===== config.mk =====
export PLATFORM = asap7
export DESIGN_NAME = wdt_rst_seq
export DESIGN_NICKNAME = d
export VERILOG_FILES = /design/src/rtl/wdt_rst_seq.sv
export SDC_FILE = /design/constraint.sdc
export NUM_CORES = 1
export LEC_CHECK = 0
export ABC_AREA = 0
export BUFFER_PORTS_ARGS = -buffer_cell BUFx4_ASAP7_75t_R
export CORE_ASPECT_RATIO = 1.75
export CORE_UTILIZATION = 55
export CORNER = BC
export CTS_CLUSTER_DIAMETER = 5
export CTS_CLUSTER_SIZE = 14
export DETAILED_ROUTE_END_ITERATION = 6
export GPL_ROUTABILITY_DRIVEN = 1
export PLACE_DENSITY = 0.79
export SYNTH_ARGS = -nofsm -noshare
export SYNTH_HDL_FRONTEND = slang
export SYNTH_SLANG_ARGS = --single-unit

===== constraint.sdc =====
# times in ps, capacitances in fF
create_clock -name clk_i -period 420 [get_ports clk_i]
set_input_delay 63 -clock clk_i [delete_from_list [all_inputs] [get_ports clk_i]]
set_output_delay 63 -clock clk_i [all_outputs]
set_load 1 [all_outputs]

===== src/rtl/wdt_rst_seq.sv =====
// rtl/wdt_rst_seq.sv - watchdog grace-window and held system-reset sequencer
// Optional external reset request input enabled by WDT_RST_SEQ_EXTREQ_EN.
module wdt_rst_seq #(
    parameter int GRACE_WIDTH = 16,
    parameter int HOLD_WIDTH  = 8,
    parameter int CNT_WIDTH   = 8
) (
    input  logic                   clk_i,
    input  logic                   rst_i,
    input  logic                   en_i,
    input  logic                   wdt_rst_i,
    input  logic                   ack_i,
    input  logic [GRACE_WIDTH-1:0] grace_cycles_i,
    input  logic [HOLD_WIDTH-1:0]  hold_cycles_i,
    input  logic                   cause_clear_i,
`ifdef WDT_RST_SEQ_EXTREQ_EN
    input  logic                   ext_rst_req_i,
`endif
    output logic                   irq_o,
    output logic                   sys_rst_o,
    output logic                   busy_o,
    output logic [1:0]             cause_o,
    output logic [CNT_WIDTH-1:0]   rst_cnt_o
);

    typedef enum logic [1:0] {
        IDLE     = 2'd0,
        GRACE    = 2'd1,
        ASSERT   = 2'd2,
        COOLDOWN = 2'd3
    } state_t;

    state_t                 state_q, state_d;
    logic [GRACE_WIDTH-1:0] grace_cnt_q, grace_cnt_d;
    logic [HOLD_WIDTH-1:0]  hold_cnt_q, hold_cnt_d;
    logic                   cool_q, cool_d;
    logic                   irq_q, irq_d;
    logic                   sys_rst_q, sys_rst_d;
    logic                   busy_q, busy_d;
    logic [1:0]             cause_q, cause_d;
    logic [CNT_WIDTH-1:0]   rst_cnt_q, rst_cnt_d;

    logic                   ext_req;
    logic                   enter_assert;
    logic [1:0]             set_mask;

`ifdef WDT_RST_SEQ_EXTREQ_EN
    assign ext_req = ext_rst_req_i;
`else
    assign ext_req = 1'b0;
`endif

    always_comb begin
        state_d      = state_q;
        grace_cnt_d  = grace_cnt_q;
        hold_cnt_d   = hold_cnt_q;
        cool_d       = cool_q;
        rst_cnt_d    = rst_cnt_q;
        irq_d        = 1'b0;
        enter_assert = 1'b0;
        set_mask     = 2'b00;

        case (state_q)
            IDLE: begin
                // External request outranks a coincident watchdog pulse and raises no irq.
                if (en_i && ext_req) begin
                    enter_assert = 1'b1;
                    set_mask     = 2'b10;
                end else if (en_i && wdt_rst_i) begin
                    irq_d = 1'b1;
                    if (grace_cycles_i == '0) begin
                        enter_assert = 1'b1;
                        set_mask     = 2'b01;
                    end else begin
                        state_d     = GRACE;
                        grace_cnt_d = grace_cycles_i;
                    end
                end
            end
            GRACE: begin
                if (wdt_rst_i) begin
                    irq_d        = 1'b1;
                    enter_assert = 1'b1;
                    set_mask     = 2'b01;
                end else if (ack_i || !en_i) begin
                    state_d = IDLE;
                end else if (grace_cnt_q == GRACE_WIDTH'(1)) begin
                    enter_assert = 1'b1;
                    set_mask     = 2'b01;
                end else begin
                    grace_cnt_d = grace_cnt_q - GRACE_WIDTH'(1);
                end
            end
            ASSERT: begin
                if (hold_cnt_q == HOLD_WIDTH'(1)) begin
                    state_d = COOLDOWN;
                    cool_d  = 1'b0;
                end else begin
                    hold_cnt_d = hold_cnt_q - HOLD_WIDTH'(1);
                end
            end
            COOLDOWN: begin
                if (cool_q) begin
                    state_d = IDLE;
                end else begin
                    cool_d = 1'b1;
                end
            end
            default: state_d = IDLE;
        endcase

        if (enter_assert) begin
            state_d     = ASSERT;
            grace_cnt_d = '0;
            hold_cnt_d  = (hold_cycles_i == '0) ? HOLD_WIDTH'(1) : hold_cycles_i;
            if (rst_cnt_q != '1) begin
                rst_cnt_d = rst_cnt_q + CNT_WIDTH'(1);
            end
        end

        // A cause being set in this cycle survives a simultaneous clear.
        cause_d   = (cause_clear_i ? 2'b00 : cause_q) | set_mask;
        sys_rst_d = (state_d == ASSERT);
        busy_d    = (state_d != IDLE);
    end

    always_ff @(posedge clk_i) begin
        if (rst_i) begin
            state_q     <= IDLE;
            grace_cnt_q <= '0;
            hold_cnt_q  <= '0;
            cool_q      <= 1'b0;
            irq_q       <= 1'b0;
            sys_rst_q   <= 1'b0;
            busy_q      <= 1'b0;
            cause_q     <= 2'b00;
            rst_cnt_q   <= '0;
        end else begin
            state_q     <= state_d;
            grace_cnt_q <= grace_cnt_d;
            hold_cnt_q  <= hold_cnt_d;
            cool_q      <= cool_d;
            irq_q       <= irq_d;
            sys_rst_q   <= sys_rst_d;
            busy_q      <= busy_d;
            cause_q     <= cause_d;
            rst_cnt_q   <= rst_cnt_d;
        end
    end

    assign irq_o     = irq_q;
    assign sys_rst_o = sys_rst_q;
    assign busy_o    = busy_q;
    assign cause_o   = cause_q;
    assign rst_cnt_o = rst_cnt_q;

endmodule


==> results of run 1 <==
-- Yosys cell counts (all sizes together) --
cell    count
TIELO       1
AOI221      3
OA211      11
XOR2        1
NAND3       1
AND2       14
OR2         8
OAI22       1
DFFHQN     39
OA21       17
XNOR2       2
AND5        8
AO21       36
OR3        10
AO32        5
AND4        9
AOI22       1
AOI21      21
NOR2       14
NAND2      14
AND3       11
NOR3        3
OR4        10
INV        33
BUF        16
AO22        2
-- cell usage in the layout, fill, tap and decap left out, drive strengths merged --
| cell type | synthesis | final |
|---|---|---|
| BUF | 16 | 49 |
| TIELO | 1 | 1 |
| NAND2 | 14 | 14 |
| AOI221 | 3 | 3 |
| NAND3 | 1 | 1 |
| AO22 | 2 | 2 |
| OA211 | 11 | 11 |
| AO32 | 5 | 5 |
| AND4 | 9 | 9 |
| NOR2 | 14 | 14 |
| OA21 | 17 | 17 |
| AO21 | 36 | 36 |
| OR3 | 10 | 10 |
| XOR2 | 1 | 1 |
| OAI22 | 1 | 1 |
| OR2 | 8 | 8 |
| DFFHQN | 39 | 39 |
| AND5 | 8 | 8 |
| OR4 | 10 | 10 |
| NOR3 | 3 | 3 |
| INV | 33 | 35 |
| AOI22 | 1 | 1 |
| AND2 | 14 | 14 |
| AOI21 | 21 | 21 |
| XNOR2 | 2 | 2 |
| AND3 | 11 | 11 |
-- cells by family (layout without fill, tap and decap cells) --
family                    Yosys count  in the layout
and+or+nand+nor                   102            102
AOI/OAI and AO/OA                  97             97
buffers and inverters              49             84
DFF                                39             39
xor gates and xnor gates            3              3
other                               1              1
-- layer usage --
metal,vias up,global-route usage [%]
M7,-,0
M6,0,0
M5,0,3.38
M4,31,2.27
M3,134,20.8
M2,1453,15.6
M1,1104,-
-- registers in the layout, summed over array words and instances, names as in the netlist --
signal,cells
hold_cnt_q,8
rst_cnt_o,8
cause_o,1
busy_o,1
state_q,2
cool_q,1
irq_o,1
grace_cnt_q,16
sys_rst_o,1
-- per-stage QoR --
step                      total power (uW)  std cells  hold slack, ps
final                                  356        404            39.1
after floorplan                        255        291            37.3
after global routing                   365        404            36.5
after global placement                 271        395            38.2
after detailed placement               272        396            38.8
after CTS                              356        404            38.0
-- worst max-delay path: cells and delay by family, from the launching register on --
family | cells | cell delay [ps]
compound gates | 3 | 84
simple gates | 2 | 45
flops | 1 | 65
buf+inv | 3 | 69
-- path summary, 6_finish.rpt --
check | endpoint | cells after the start | slack, ps | from
hold reg to reg | rst_cnt_o[7] | 1 | 40 | rst_cnt_o[7]
setup / recovery | grace_cnt_q[15] | 8 | 142 | state_q[0]
hold / removal | rst_cnt_o[7] | 2 | 39 | rst_i
setup reg to reg | grace_cnt_q[15] | 8 | 142 | state_q[0]
-- power groups by stage --
stage	clock (uW)	combinational [uW]	sequential [uW]
after floorplan	0	88.9	166
after global placement	0	102	169
after detailed placement	0	103	169
after CTS	89.4	103	164
after global routing	93.5	107	165
final	88.9	103	164
-- layout make-up --
class | count | area, sq um | share of cell area, %
clock buffers | 6 | 0.598 | 1.42
clock inverters | 2 | 0.175 | 0.417
inverters | 33 | 1.50 | 3.58
multi-input cells | 202 | 21.6 | 51.5
flip-flops and latches | 39 | 11.4 | 27.1
well taps | 78 | 2.27 | 5.41
tie cells | 1 | 0.0437 | 0.104
repair buffers | 43 | 4.42 | 10.5
==> report_table.html, run 1 <==
<table>
<tr><th>Metric</th><th>Value</th></tr>
<tr><th colspan="2">Worst setup path</th></tr>
<tr><td>Worst path cell trace</td><td>INVx5 -&gt; NAND2x1 -&gt; BUFx3 -&gt; OR4x2 -&gt; AOI21x1 -&gt; BUFx6f -&gt; OA211x2 -&gt; OA211x2</td></tr>
<tr><td>Critical Path Fanout Max</td><td>24</td></tr>
<tr><td>CP max stage delay</td><td>65 ps</td></tr>
<tr><td>Slowest-stage cell, CP</td><td>DFFHQNx1</td></tr>
<tr><td>Startpoint class of the critical path</td><td>flop</td></tr>
<tr><td>Kind of critical path</td><td>reg2reg</td></tr>
<tr><td>Worst Setup End Kind</td><td>flop</td></tr>
<tr><td>Worst path arrival time</td><td>312 ps</td></tr>
<tr><td>Worst Path Required</td><td>454 ps</td></tr>
<tr><td>Most frequent cell on the critical path</td><td>OA211x2</td></tr>
<tr><th colspan="2">Drt</th></tr>
<tr><td>Via density</td><td>6.74</td></tr>
<tr><td>Number of antenna-violating nets in the routed design</td><td>0</td></tr>
<tr><td>Via count</td><td>2,722</td></tr>
<tr><td>Violation count after the first detailed-route iteration</td><td>33</td></tr>
<tr><td>Total length of routed M3 wires</td><td>412 um</td></tr>
<tr><td>DR WL/cell</td><td>1.75 um</td></tr>
<tr><td>DR WL M4</td><td>38 um</td></tr>
<tr><td>Router iterations before antenna repair</td><td>4</td></tr>
<tr><td>Routed M2 length</td><td>230 um</td></tr>
<tr><td>Total routed wirelength</td><td>709 um</td></tr>
<tr><td>DRC Markers</td><td>0</td></tr>
<tr><td>Top Layer Used</td><td>M5</td></tr>
<tr><th colspan="2">Synth</th></tr>
<tr><td>Synthesized area per cell</td><td>0.124 sq um</td></tr>
<tr><td>Seq/Total Area, Yosys</td><td>31.5%</td></tr>
<tr><td>Largest family of logic cells by synthesized area</td><td>simple AND/OR/NAND/NOR gates</td></tr>
<tr><td>Number of warnings issued by yosys</td><td>1</td></tr>
<tr><td>Post-synthesis instance area</td><td>36.1 sq um</td></tr>
<tr><td>Xor and xnor area share after synthesis</td><td>1.33%</td></tr>
<tr><td>Gate count of the mapped netlist</td><td>291</td></tr>
<tr><td>Largest area contributor in the synthesized netlist</td><td>DFFHQNx1</td></tr>
<tr><td>Count of unique library cells instantiated by Yosys</td><td>34</td></tr>
<tr><td>Main area contributors after synthesis</td><td>DFFHQNx1 (31%), AO21x1 (8.7%), AOI21x1 (6.8%)</td></tr>
<tr><td>Fraction of the mapped netlist area in simple logic gates</td><td>29.8%</td></tr>
<tr><td>Fraction of post-synthesis cell area in the top cell type by area</td><td>31.5%</td></tr>
<tr><td>Synthesized flop and latch total</td><td>39</td></tr>
<tr><td>Post-synthesis compound-gate area fraction</td><td>28.7%</td></tr>
<tr><td>Adder-cell share of the synthesized area</td><td>0%</td></tr>
<tr><td>Net count after synthesis</td><td>321</td></tr>
<tr><th colspan="2">Power and ir drop</th></tr>
<tr><td>Worst IR drop on VDD</td><td>1.79 mV</td></tr>
<tr><td>Switching share of power</td><td>32.2%</td></tr>
<tr><td>Clock share of power</td><td>24.9%</td></tr>
<tr><td>Flop pwr share</td><td>46.0%</td></tr>
<tr><td>Internal portion of total power</td><td>242 uW</td></tr>
<tr><td>Sw power</td><td>115 uW</td></tr>
<tr><td>Share of power burned in combinational logic</td><td>29.0%</td></tr>
<tr><td>Leakage power</td><td>0.0264 uW</td></tr>
<tr><td>Power per cell area</td><td>8490 nW/um^2</td></tr>
<tr><th colspan="2">Layout</th></tr>
<tr><td>Post-layout utilization of the core</td><td>66.0%</td></tr>
<tr><td>Syn-to-layout area delta</td><td>16.3%</td></tr>
<tr><td>Antenna Cells</td><td>0</td></tr>
<tr><td>Net count, final</td><td>355</td></tr>
<tr><td>Number of inserted filler cells in the final layout</td><td>349</td></tr>
<tr><td>Finished Cell Area</td><td>42.0 sq um</td></tr>
<tr><td>Share of cells above drive strength 1</td><td>35.3%</td></tr>
<tr><th colspan="2">Worst hold path</th></tr>
<tr><td>Path category of the worst min-delay check</td><td>in2reg</td></tr>
<tr><th colspan="2">Floorplan</th></tr>
<tr><td>Core area</td><td>63.7 sq um</td></tr>
<tr><td>Die span in y</td><td>12.7 um</td></tr>
<tr><td>Std-Cell Rows</td><td>39</td></tr>
<tr><td>Boundary Pins</td><td>43</td></tr>
<tr><td>Initial core utilization</td><td>56.7%</td></tr>
<tr><td>Die area</td><td>103 sq um</td></tr>
<tr><td>Die width</td><td>8.13 um</td></tr>
<tr><th colspan="2">Timing</th></tr>
<tr><td>Final WS setup</td><td>142 ps</td></tr>
<tr><td>Fin. Hold Viols</td><td>0</td></tr>
<tr><td>Final-report max-slew violation count</td><td>0</td></tr>
<tr><td>Setup total negative slack</td><td>0 ps</td></tr>
<tr><td>Max Fclk</td><td>3600 MHz</td></tr>
<tr><td>Tmin final</td><td>278 ps</td></tr>
<tr><td>RSZ-0062 raised after global routing</td><td>false</td></tr>
<tr><td>Count of final setup violators</td><td>0</td></tr>
<tr><td>Tightest Pin Transition</td><td>101 ps</td></tr>
<tr><td>Final clock skew</td><td>3.79 ps</td></tr>
<tr><td>Normalized max-slew margin</td><td>68.3%</td></tr>
<tr><td>Part of the cycle the worst path needs</td><td>66.1%</td></tr>
<tr><th colspan="2">Place</th></tr>
<tr><td>Pre-CTS setup slack</td><td>145 ps</td></tr>
<tr><td>Port Buf Inserts</td><td>41</td></tr>
<tr><td>Final GP Congestion</td><td>0.511</td></tr>
<tr><td>Post-DP HPWL</td><td>552 um</td></tr>
<tr><td>Placement Cell Area</td><td>41.2 sq um</td></tr>
<tr><th colspan="2">GRT</th></tr>
<tr><td>Vias in the first global route</td><td>2,656</td></tr>
<tr><td>First-pass GRT wire length</td><td>1160 um</td></tr>
<tr><td>Final global-route overflow total</td><td>0</td></tr>
<tr><td>Overall Global Routing Usage</td><td>8.73%</td></tr>
<tr><td>Largest net degree at the start of global routing</td><td>25</td></tr>
<tr><th colspan="2">CTS</th></tr>
<tr><td>CTS root buffer</td><td>BUFx2</td></tr>
<tr><td>Setup bufs post-CTS</td><td>0</td></tr>
<tr><td>Clock Pin Slew Worst Setup and Hold Paths</td><td>29 ps</td></tr>
<tr><td>CTS sink count</td><td>39</td></tr>
<tr><td>Inserted Clock Buffers</td><td>5</td></tr>
<tr><td>CTS Hold Buffers Added</td><td>0</td></tr>
<tr><td>H-tree depth</td><td>2</td></tr>
<tr><td>Number of gates resized after cts</td><td>0</td></tr>
<tr><td>Worst-case clock buffer depth</td><td>2</td></tr>
<tr><td>Clock tree from TritonCTS</td><td>done</td></tr>
<tr><td>Source-to-sink clock delay at the later pin of the worst-skew pair</td><td>42 ps</td></tr>
<tr><th colspan="2">Job</th></tr>
<tr><td># Max-Cap Violations</td><td>0</td></tr>
<tr><th colspan="2">Status</th></tr>
<tr><td>Result of the run</td><td>finished clean</td></tr>
</table>
(Power assumes the default switching activity.)
==> inputs of run 2 (changes only) <==
- ABC_AREA: 0 -> 1
- CORE_UTILIZATION: 55 -> 53
- PLACE_DENSITY: 0.79 -> 0.78
- clock period: 420 -> 250 ps (I/O delays scaled with it)
==> report_table.html, run 2 <==
<table>
<tr><th>Metric</th><th>Value</th></tr>
<tr><th colspan="2">Place</th></tr>
<tr><td>Port Buf Inserts</td><td>41</td></tr>
<tr><td>Placement Cell Area</td><td>48.9 sq um</td></tr>
<tr><td>Final GP Congestion</td><td>0.541</td></tr>
<tr><td>Count of placed standard cells including taps</td><td>485</td></tr>
<tr><td>Post-DP HPWL</td><td>638 um</td></tr>
<tr><th colspan="2">CTS</th></tr>
<tr><td>CTS root buffer</td><td>BUFx4</td></tr>
<tr><td>Number of gates resized after cts</td><td>0</td></tr>
<tr><td>CTS sink count</td><td>39</td></tr>
<tr><td>Clock tree from TritonCTS</td><td>done</td></tr>
<tr><td>Worst-case clock buffer depth</td><td>2</td></tr>
<tr><td>Inserted Clock Buffers</td><td>5</td></tr>
<tr><td>H-tree depth</td><td>2</td></tr>
<tr><td>Setup bufs post-CTS</td><td>0</td></tr>
<tr><td>Clock Pin Slew Worst Setup and Hold Paths</td><td>18 ps</td></tr>
<tr><td>Source-to-sink clock delay at the later pin of the worst-skew pair</td><td>42 ps</td></tr>
<tr><td>CTS Hold Buffers Added</td><td>0</td></tr>
<tr><th colspan="2">Timing</th></tr>
<tr><td>Count of final setup violators</td><td>0</td></tr>
<tr><td>Setup total negative slack</td><td>0 ps</td></tr>
<tr><td>Final clock skew</td><td>2.37 ps</td></tr>
<tr><td>Fin. Hold Viols</td><td>0</td></tr>
<tr><td>RSZ-0062 raised after global routing</td><td>false</td></tr>
<tr><td>Normalized max-slew margin</td><td>71.0%</td></tr>
<tr><td>Final-report max-slew violation count</td><td>0</td></tr>
<tr><td>Max Fclk</td><td>4380 MHz</td></tr>
<tr><td>Part of the cycle the worst path needs</td><td>91.3%</td></tr>
<tr><td>Tightest Pin Transition</td><td>92.9 ps</td></tr>
<tr><td>Tmin final</td><td>228 ps</td></tr>
<tr><th colspan="2">GRT</th></tr>
<tr><td>First-pass GRT wire length</td><td>1300 um</td></tr>
<tr><td>Vias in the first global route</td><td>3,030</td></tr>
<tr><td>Overall Global Routing Usage</td><td>8.45%</td></tr>
<tr><td>Final global-route overflow total</td><td>0</td></tr>
<tr><td>Largest net degree at the start of global routing</td><td>20</td></tr>
<tr><th colspan="2">Floorplan</th></tr>
<tr><td>Boundary Pins</td><td>43</td></tr>
<tr><td>Std-Cell Rows</td><td>43</td></tr>
<tr><td>Core area</td><td>78.4 sq um</td></tr>
<tr><td>Initial core utilization</td><td>54.6%</td></tr>
<tr><td>Die width</td><td>8.79 um</td></tr>
<tr><td>Die span in y</td><td>13.9 um</td></tr>
<tr><td>Die area</td><td>122 sq um</td></tr>
<tr><th colspan="2">Worst setup path</th></tr>
<tr><td>Worst Setup End Kind</td><td>flop</td></tr>
<tr><td>Worst Path Required</td><td>280 ps</td></tr>
<tr><td>Worst r2r src</td><td>state_q[1]</td></tr>
<tr><td>Buffer and inverter count on the worst path</td><td>1</td></tr>
<tr><td>Worst reg2reg endpoint</td><td>grace_cnt_q[7]</td></tr>
<tr><td>Critical Path Fanout Max</td><td>16</td></tr>
<tr><td>Cell family contributing the most delay on the critical path</td><td>simple AND/OR/NAND/NOR gates</td></tr>
<tr><td>Most frequent cell on the critical path</td><td>NAND2x2</td></tr>
<tr><td>Minimum setup slack among reg-to-reg paths</td><td>22 ps</td></tr>
<tr><td>Kind of critical path</td><td>reg2reg</td></tr>
<tr><td>Length in cells of the worst reg-to-reg path</td><td>7</td></tr>
<tr><td>Worst path arrival time</td><td>258 ps</td></tr>
<tr><td>Slowest-stage cell, CP</td><td>DFFHQNx1</td></tr>
<tr><td>Startpoint class of the critical path</td><td>flop</td></tr>
<tr><td>CP max stage delay</td><td>57 ps</td></tr>
<tr><td>Worst path cell trace</td><td>NAND2x2 -&gt; INVx4 -&gt; NAND2x1 -&gt; OAI21x1 -&gt; NOR2x2 -&gt; NAND2x2 -&gt; AOI211x1</td></tr>
<tr><th colspan="2">Synth</th></tr>
<tr><td>Net count after synthesis</td><td>393</td></tr>
<tr><td>Synthesized area per cell</td><td>0.118 sq um</td></tr>
<tr><td>Post-synthesis instance area</td><td>42.8 sq um</td></tr>
<tr><td>Count of unique library cells instantiated by Yosys</td><td>29</td></tr>
<tr><td>Synthesized flop and latch total</td><td>39</td></tr>
<tr><td>Fraction of post-synthesis cell area in the top cell type by area</td><td>26.6%</td></tr>
<tr><td>Largest area contributor in the synthesized netlist</td><td>DFFHQNx1</td></tr>
<tr><td>Share of async-settable or async-resettable flops after synthesis</td><td>0%</td></tr>
<tr><td>Gate count of the mapped netlist</td><td>363</td></tr>
<tr><td>Number of warnings issued by yosys</td><td>1</td></tr>
<tr><td>Main area contributors after synthesis</td><td>DFFHQNx1 (27%), NAND2x1 (11%), NOR2x1 (11%)</td></tr>
<tr><td>Top cell types by occurrence after synthesis</td><td>NAND2x1 (56), NOR2x1 (56), INVx1 (45), AOI21x1 (41), DFFHQNx1 (39)</td></tr>
<tr><td>Seq/Total Area, Yosys</td><td>26.6%</td></tr>
<tr><td>Primary flip-flop cell chosen by synthesis mapping</td><td>DFFHQNx1</td></tr>
<tr><th colspan="2">Power and ir drop</th></tr>
<tr><td>Worst IR drop on VDD</td><td>5.19 mV</td></tr>
<tr><td>Switching share of power</td><td>36.0%</td></tr>
<tr><td>Leakage power</td><td>0.0310 uW</td></tr>
<tr><td>Share of power burned in combinational logic</td><td>38.2%</td></tr>
<tr><td>Sw power</td><td>260 uW</td></tr>
<tr><td>Clock share of power</td><td>22.8%</td></tr>
<tr><td>Flop pwr share</td><td>39.0%</td></tr>
<tr><td>Internal portion of total power</td><td>463 uW</td></tr>
<tr><td>Power per cell area</td><td>14,500 nW/um^2</td></tr>
<tr><th colspan="2">Drt</th></tr>
<tr><td>Router iterations before antenna repair</td><td>4</td></tr>
<tr><td>Number of antenna-violating nets in the routed design</td><td>0</td></tr>
<tr><td>DR WL/cell</td><td>1.59 um</td></tr>
<tr><td>DRC Markers</td><td>0</td></tr>
<tr><td>Violation count after the first detailed-route iteration</td><td>15</td></tr>
<tr><td>Via count</td><td>2,942</td></tr>
<tr><td>Via density</td><td>5.97</td></tr>
<tr><td>Total routed wirelength</td><td>784 um</td></tr>
<tr><th colspan="2">Layout</th></tr>
<tr><td>Syn-to-layout area delta</td><td>16.2%</td></tr>
<tr><td>Number of inserted filler cells in the final layout</td><td>464</td></tr>
<tr><td>Share of cells above drive strength 1</td><td>27.0%</td></tr>
<tr><td>Most flop-heavy register</td><td>grace_cnt_q</td></tr>
<tr><td>Finished Cell Area</td><td>49.8 sq um</td></tr>
<tr><td>Top library cells by usage in the layout, fill and taps aside</td><td>NOR2x1 (56), NAND2x1 (56), BUFx4 (46)</td></tr>
<tr><td>Flip-flop count of the largest register, all copies and words added</td><td>16</td></tr>
<tr><td>Antenna Cells</td><td>0</td></tr>
<tr><td>Filler-free cell count of the finished design</td><td>493</td></tr>
<tr><td>Net count, final</td><td>436</td></tr>
<tr><th colspan="2">Job</th></tr>
<tr><td># Max-Cap Violations</td><td>0</td></tr>
<tr><th colspan="2">Worst hold path</th></tr>
<tr><td>Worst hold stages</td><td>3</td></tr>
<tr><td>Path category of the worst min-delay check</td><td>in2reg</td></tr>
<tr><td>Min-delay src</td><td>hold_cycles_i[2]</td></tr>
<tr><td>Worst Hold End</td><td>hold_cnt_q[2]</td></tr>
<tr><th colspan="2">Status</th></tr>
<tr><td>Result of the run</td><td>finished clean</td></tr>
</table>
## run 2: cell count changes in the layout (fill, tap and decap cells not counted), sizes merged, moves of 11 or more
cell,change
NAND2,+47
AO21,-19
AOI21,+20
OA211,-11
OAI21,+14
INV,+15
NOR2,+46
## run 2: worst max-delay path by stage
stage,start,endpoint,slack (ps),cells after the start
6_report,state_q[1],grace_cnt_q[7],22,7
5_1_grt,state_q[0],grace_cnt_q[11],14,9
4_1_cts,state_q[0],grace_cnt_q[11],24,9
3_5_place_dp,state_q[0],grace_cnt_q[11],20,9
3_3_place_gp,state_q[0],grace_cnt_q[11],24,9
2_1_floorplan,grace_cnt_q[6],grace_cnt_q[3],42,10
## run 2: power by group through the flow
stage	clock, uW	combinational [uW]	sequential, uW
2_1_floorplan	0	236	288
3_3_place_gp	0	275	291
3_5_place_dp	0	276	291
4_1_cts	167	277	283
5_1_grt	174	289	284
6_report	165	276	282
## run 2: final cells by class
type	instances	area (sq um)	share of cell area, %
Sequential cell	39	11.4	22.9
Tap cell	86	2.51	5.04
Multi-Input combinational cell	262	27.9	56.2
Clock buffer	8	0.889	1.79
Tie cell	1	0.0437	0.0879
Timing Repair Buffer	47	4.71	9.46
Inverter	50	2.29	4.60
## run 2: kinds of logic after synthesis
family / after synthesis / synth area share [%]
other: 1 / 0.102
XOR/XNOR: 13 / 4.87
AO/OA/AOI/OAI: 89 / 23.7
buffers and inverters: 61 / 8.07
AND/OR/NAND/NOR: 160 / 36.7
flip-flops: 39 / 26.6
## run 2: metal layers
layer / vias to the layer above / share of wire [%] / wire (um) / GRT usage [%]
M7: - / 0 / 0 / 0
M6: 0 / 0 / 0 / 0
M3: 113 / 58 / 454 / 20.4
M4: 28 / 5.2 / 41 / 2.50
M2: 1567 / 33 / 255 / 14.3
M1: 1234 / - / - / -
M5: 0 / 4.1 / 32 / 3.36
## run 2: stage by stage
| step | util [%] | hold WS, ps | power [uW] | setup WS, ps |
|---|---|---|---|---|
| after floorplan | - | 40.7 | 525 | 42.2 |
| after global placement | 62.4 | 47.9 | 566 | 23.8 |
| after detailed placement | 62.4 | 48.3 | 568 | 20.1 |
| after CTS | 63.5 | 13.1 | 727 | 23.7 |
| after global routing | 63.5 | 12.1 | 746 | 14.2 |
| final | 63.5 | 13.7 | 724 | 21.7 |
## run 2: worst reg2reg max path, stage by stage, from the launching register on
cell and delay (ps):
DFFHQNx1 57, NAND2x2 22, INVx4 14, NAND2x1 22
OAI21x1 20, NOR2x2 20, NAND2x2 33, AOI211x1 28
==> inputs of run 3 (changes only) <==
- REMOVE_ABC_BUFFERS: default -> 1
==> report_table.html, run 3 (same netlist as run 2, synthesis figures left out) <==
<table>
<tr><th>Metric</th><th>Value</th></tr>
<tr><th colspan="2">Timing</th></tr>
<tr><td>Max Fclk</td><td>4270 MHz</td></tr>
<tr><td>Normalized max-slew margin</td><td>72.4%</td></tr>
<tr><td>Tmin final</td><td>234 ps</td></tr>
<tr><td>Final WS setup</td><td>15.7 ps</td></tr>
<tr><td>Part of the cycle the worst path needs</td><td>93.7%</td></tr>
<tr><td>Final-report max-slew violation count</td><td>0</td></tr>
<tr><td>RSZ-0062 raised after global routing</td><td>false</td></tr>
<tr><td>Worst hold slack</td><td>13.2 ps</td></tr>
<tr><td>Fin. Hold Viols</td><td>0</td></tr>
<tr><td>Count of final setup violators</td><td>0</td></tr>
<tr><td>Final clock skew</td><td>2.43 ps</td></tr>
<tr><td>Tightest Pin Transition</td><td>88.3 ps</td></tr>
<tr><th colspan="2">Worst hold path</th></tr>
<tr><td>Min-delay src</td><td>hold_cycles_i[5]</td></tr>
<tr><td>Worst hold stages</td><td>3</td></tr>
<tr><td>Worst Hold End</td><td>hold_cnt_q[5]</td></tr>
<tr><td>Path category of the worst min-delay check</td><td>in2reg</td></tr>
<tr><th colspan="2">Layout</th></tr>
<tr><td>Antenna Cells</td><td>0</td></tr>
<tr><td>Syn-to-layout area delta</td><td>15.8%</td></tr>
<tr><td>Filler-free cell count of the finished design</td><td>493</td></tr>
<tr><td>Net count, final</td><td>436</td></tr>
<tr><td>Combined area of the multi-input logic cells</td><td>27.9 sq um</td></tr>
<tr><td>Top library cells by usage in the layout, fill and taps aside</td><td>NOR2x1 (56), NAND2x1 (56), BUFx4 (46)</td></tr>
<tr><td>Most flop-heavy register</td><td>grace_cnt_q</td></tr>
<tr><td>Post-layout utilization of the core</td><td>63.3%</td></tr>
<tr><td>Flip-flop count of the largest register, all copies and words added</td><td>16</td></tr>
<tr><td>Seq. cell area</td><td>11.4 sq um</td></tr>
<tr><td>Number of inserted filler cells in the final layout</td><td>472</td></tr>
<tr><td>Share of cells above drive strength 1</td><td>27.0%</td></tr>
<tr><th colspan="2">Floorplan</th></tr>
<tr><td>Std-Cell Rows</td><td>43</td></tr>
<tr><td>Boundary Pins</td><td>43</td></tr>
<tr><td>Core area</td><td>78.4 sq um</td></tr>
<tr><td>Die width</td><td>8.79 um</td></tr>
<tr><td>Die span in y</td><td>13.9 um</td></tr>
<tr><td>Die area</td><td>122 sq um</td></tr>
<tr><td>Initial core utilization</td><td>54.6%</td></tr>
<tr><th colspan="2">Place</th></tr>
<tr><td>Port Buf Inserts</td><td>41</td></tr>
<tr><td>Final GP Congestion</td><td>0.542</td></tr>
<tr><td>Pre-CTS setup slack</td><td>14.3 ps</td></tr>
<tr><td>Post-DP HPWL</td><td>601 um</td></tr>
<tr><td>Count of placed standard cells including taps</td><td>485</td></tr>
<tr><th colspan="2">GRT</th></tr>
<tr><td>First-pass GRT wire length</td><td>1290 um</td></tr>
<tr><td>Overall Global Routing Usage</td><td>8.16%</td></tr>
<tr><td>Largest net degree at the start of global routing</td><td>20</td></tr>
<tr><td>Final global-route overflow total</td><td>0</td></tr>
<tr><td>Vias in the first global route</td><td>3,072</td></tr>
<tr><th colspan="2">CTS</th></tr>
<tr><td>Number of gates resized after cts</td><td>0</td></tr>
<tr><td>H-tree depth</td><td>2</td></tr>
<tr><td>Clock Pin Slew Worst Setup and Hold Paths</td><td>19 ps</td></tr>
<tr><td>Clock tree from TritonCTS</td><td>done</td></tr>
<tr><td>Source-to-sink clock delay at the later pin of the worst-skew pair</td><td>43 ps</td></tr>
<tr><td>Setup bufs post-CTS</td><td>0</td></tr>
<tr><td>CTS Hold Buffers Added</td><td>0</td></tr>
<tr><td>CTS root buffer</td><td>BUFx4</td></tr>
<tr><td>Inserted Clock Buffers</td><td>5</td></tr>
<tr><td>CTS sink count</td><td>39</td></tr>
<tr><td>Worst-case clock buffer depth</td><td>2</td></tr>
<tr><th colspan="2">Drt</th></tr>
<tr><td>Total routed wirelength</td><td>734 um</td></tr>
<tr><td>Number of antenna-violating nets in the routed design</td><td>0</td></tr>
<tr><td>Violation count after the first detailed-route iteration</td><td>22</td></tr>
<tr><td>Router iterations before antenna repair</td><td>4</td></tr>
<tr><td>Via count</td><td>2,880</td></tr>
<tr><td>Via density</td><td>5.84</td></tr>
<tr><td>DRC Markers</td><td>0</td></tr>
<tr><td>DR WL/cell</td><td>1.49 um</td></tr>
<tr><th colspan="2">Status</th></tr>
<tr><td>Result of the run</td><td>finished clean</td></tr>
<tr><th colspan="2">Worst setup path</th></tr>
<tr><td>Worst Setup End Kind</td><td>flop</td></tr>
<tr><td>Kind of critical path</td><td>reg2reg</td></tr>
<tr><td>Minimum setup slack among reg-to-reg paths</td><td>16 ps</td></tr>
<tr><td>Worst r2r src</td><td>state_q[0]</td></tr>
<tr><td>CP Launch Point</td><td>state_q[0]</td></tr>
<tr><td>Length in cells of the worst reg-to-reg path</td><td>9</td></tr>
<tr><td>Critical Path Fanout Max</td><td>16</td></tr>
<tr><td>Worst Path Required</td><td>288 ps</td></tr>
<tr><td>Worst reg2reg endpoint</td><td>grace_cnt_q[3]</td></tr>
<tr><td>Worst path arrival time</td><td>273 ps</td></tr>
<tr><td>Startpoint class of the critical path</td><td>flop</td></tr>
<tr><th colspan="2">Power and ir drop</th></tr>
<tr><td>Power per cell area</td><td>14,100 nW/um^2</td></tr>
<tr><td>Leakage power</td><td>0.0307 uW</td></tr>
<tr><td>Worst IR drop on VDD</td><td>4.53 mV</td></tr>
<tr><th colspan="2">Job</th></tr>
<tr><td># Max-Cap Violations</td><td>0</td></tr>
</table>
[run 3: changes by cell type in the layout (fill, tap and decap cells not counted)]
cell	before	now
BUFx2	2	1
INVx3	0	2
BUFx12	1	0
[run 3: layout make-up]
| type | instances | share of cell area [%] |
|---|---|---|
| Clock buffer | 6 | 1.18 |
| Clock inverter | 2 | 0.294 |
| Inverter | 50 | 4.61 |
| Multi-Input combinational cell | 262 | 56.3 |
| Sequential cell | 39 | 22.9 |
| Tap cell | 86 | 5.06 |
| Tie cell | 1 | 0.0882 |
| Timing Repair Buffer | 47 | 9.49 |
[run 3: power breakdown]
part | switching [uW] | leakage [uW] | total [uW] | internal, uW
clock network | 85.3 | 0.000522 | 143 | 57.4
logic | 156 | 0.0238 | 272 | 116
registers | 20.9 | 0.00639 | 283 | 262
total | 263 | 0.0307 | 698 | 435
[run 3: critical path, stage by stage (launching register included)]
cell,delay (ps)
DFFHQNx1,49
INVx2,16
NAND2x2,11
INVx4,15
AND3x1,22
NAND2x1,10
NOR2x2,12
NOR2x2,19
NAND2x2,44
NOR3x2,24
[run 3: metal layers]
| metal | up-vias | global-route usage (%) | part of all wire (%) | wire (um) |
|---|---|---|---|---|
| M7 | - | 0 | 0 | 0 |
| M6 | 0 | 0 | 0 | 0 |
| M5 | 0 | 3.09 | 4.4 | 32 |
| M4 | 32 | 2.33 | 5.3 | 39 |
| M3 | 92 | 19.3 | 57 | 418 |
| M2 | 1522 | 14.4 | 33 | 244 |
| M1 | 1234 | - | - | - |
[run 3: worst max-delay path by stage]
stage                     endpoint  cells past startpoint
CTS                 grace_cnt_q[3]                      9
global route        grace_cnt_q[3]                      9
detailed placement  grace_cnt_q[3]                      9
floorplan           grace_cnt_q[3]                      8
global placement    grace_cnt_q[3]                      9
finish              grace_cnt_q[3]                      9
[run 3: metrics by stage]
step | power (uW) | area, sq um | TNS, ps
6_report | 698 | 49.6 | 0
2_1_floorplan | 515 | 41.7 | -670
4_1_cts | 701 | 49.6 | 0
5_1_grt | 722 | 49.6 | 0
3_5_place_dp | 565 | 48.9 | 0
3_3_place_gp | 563 | 48.9 | 0
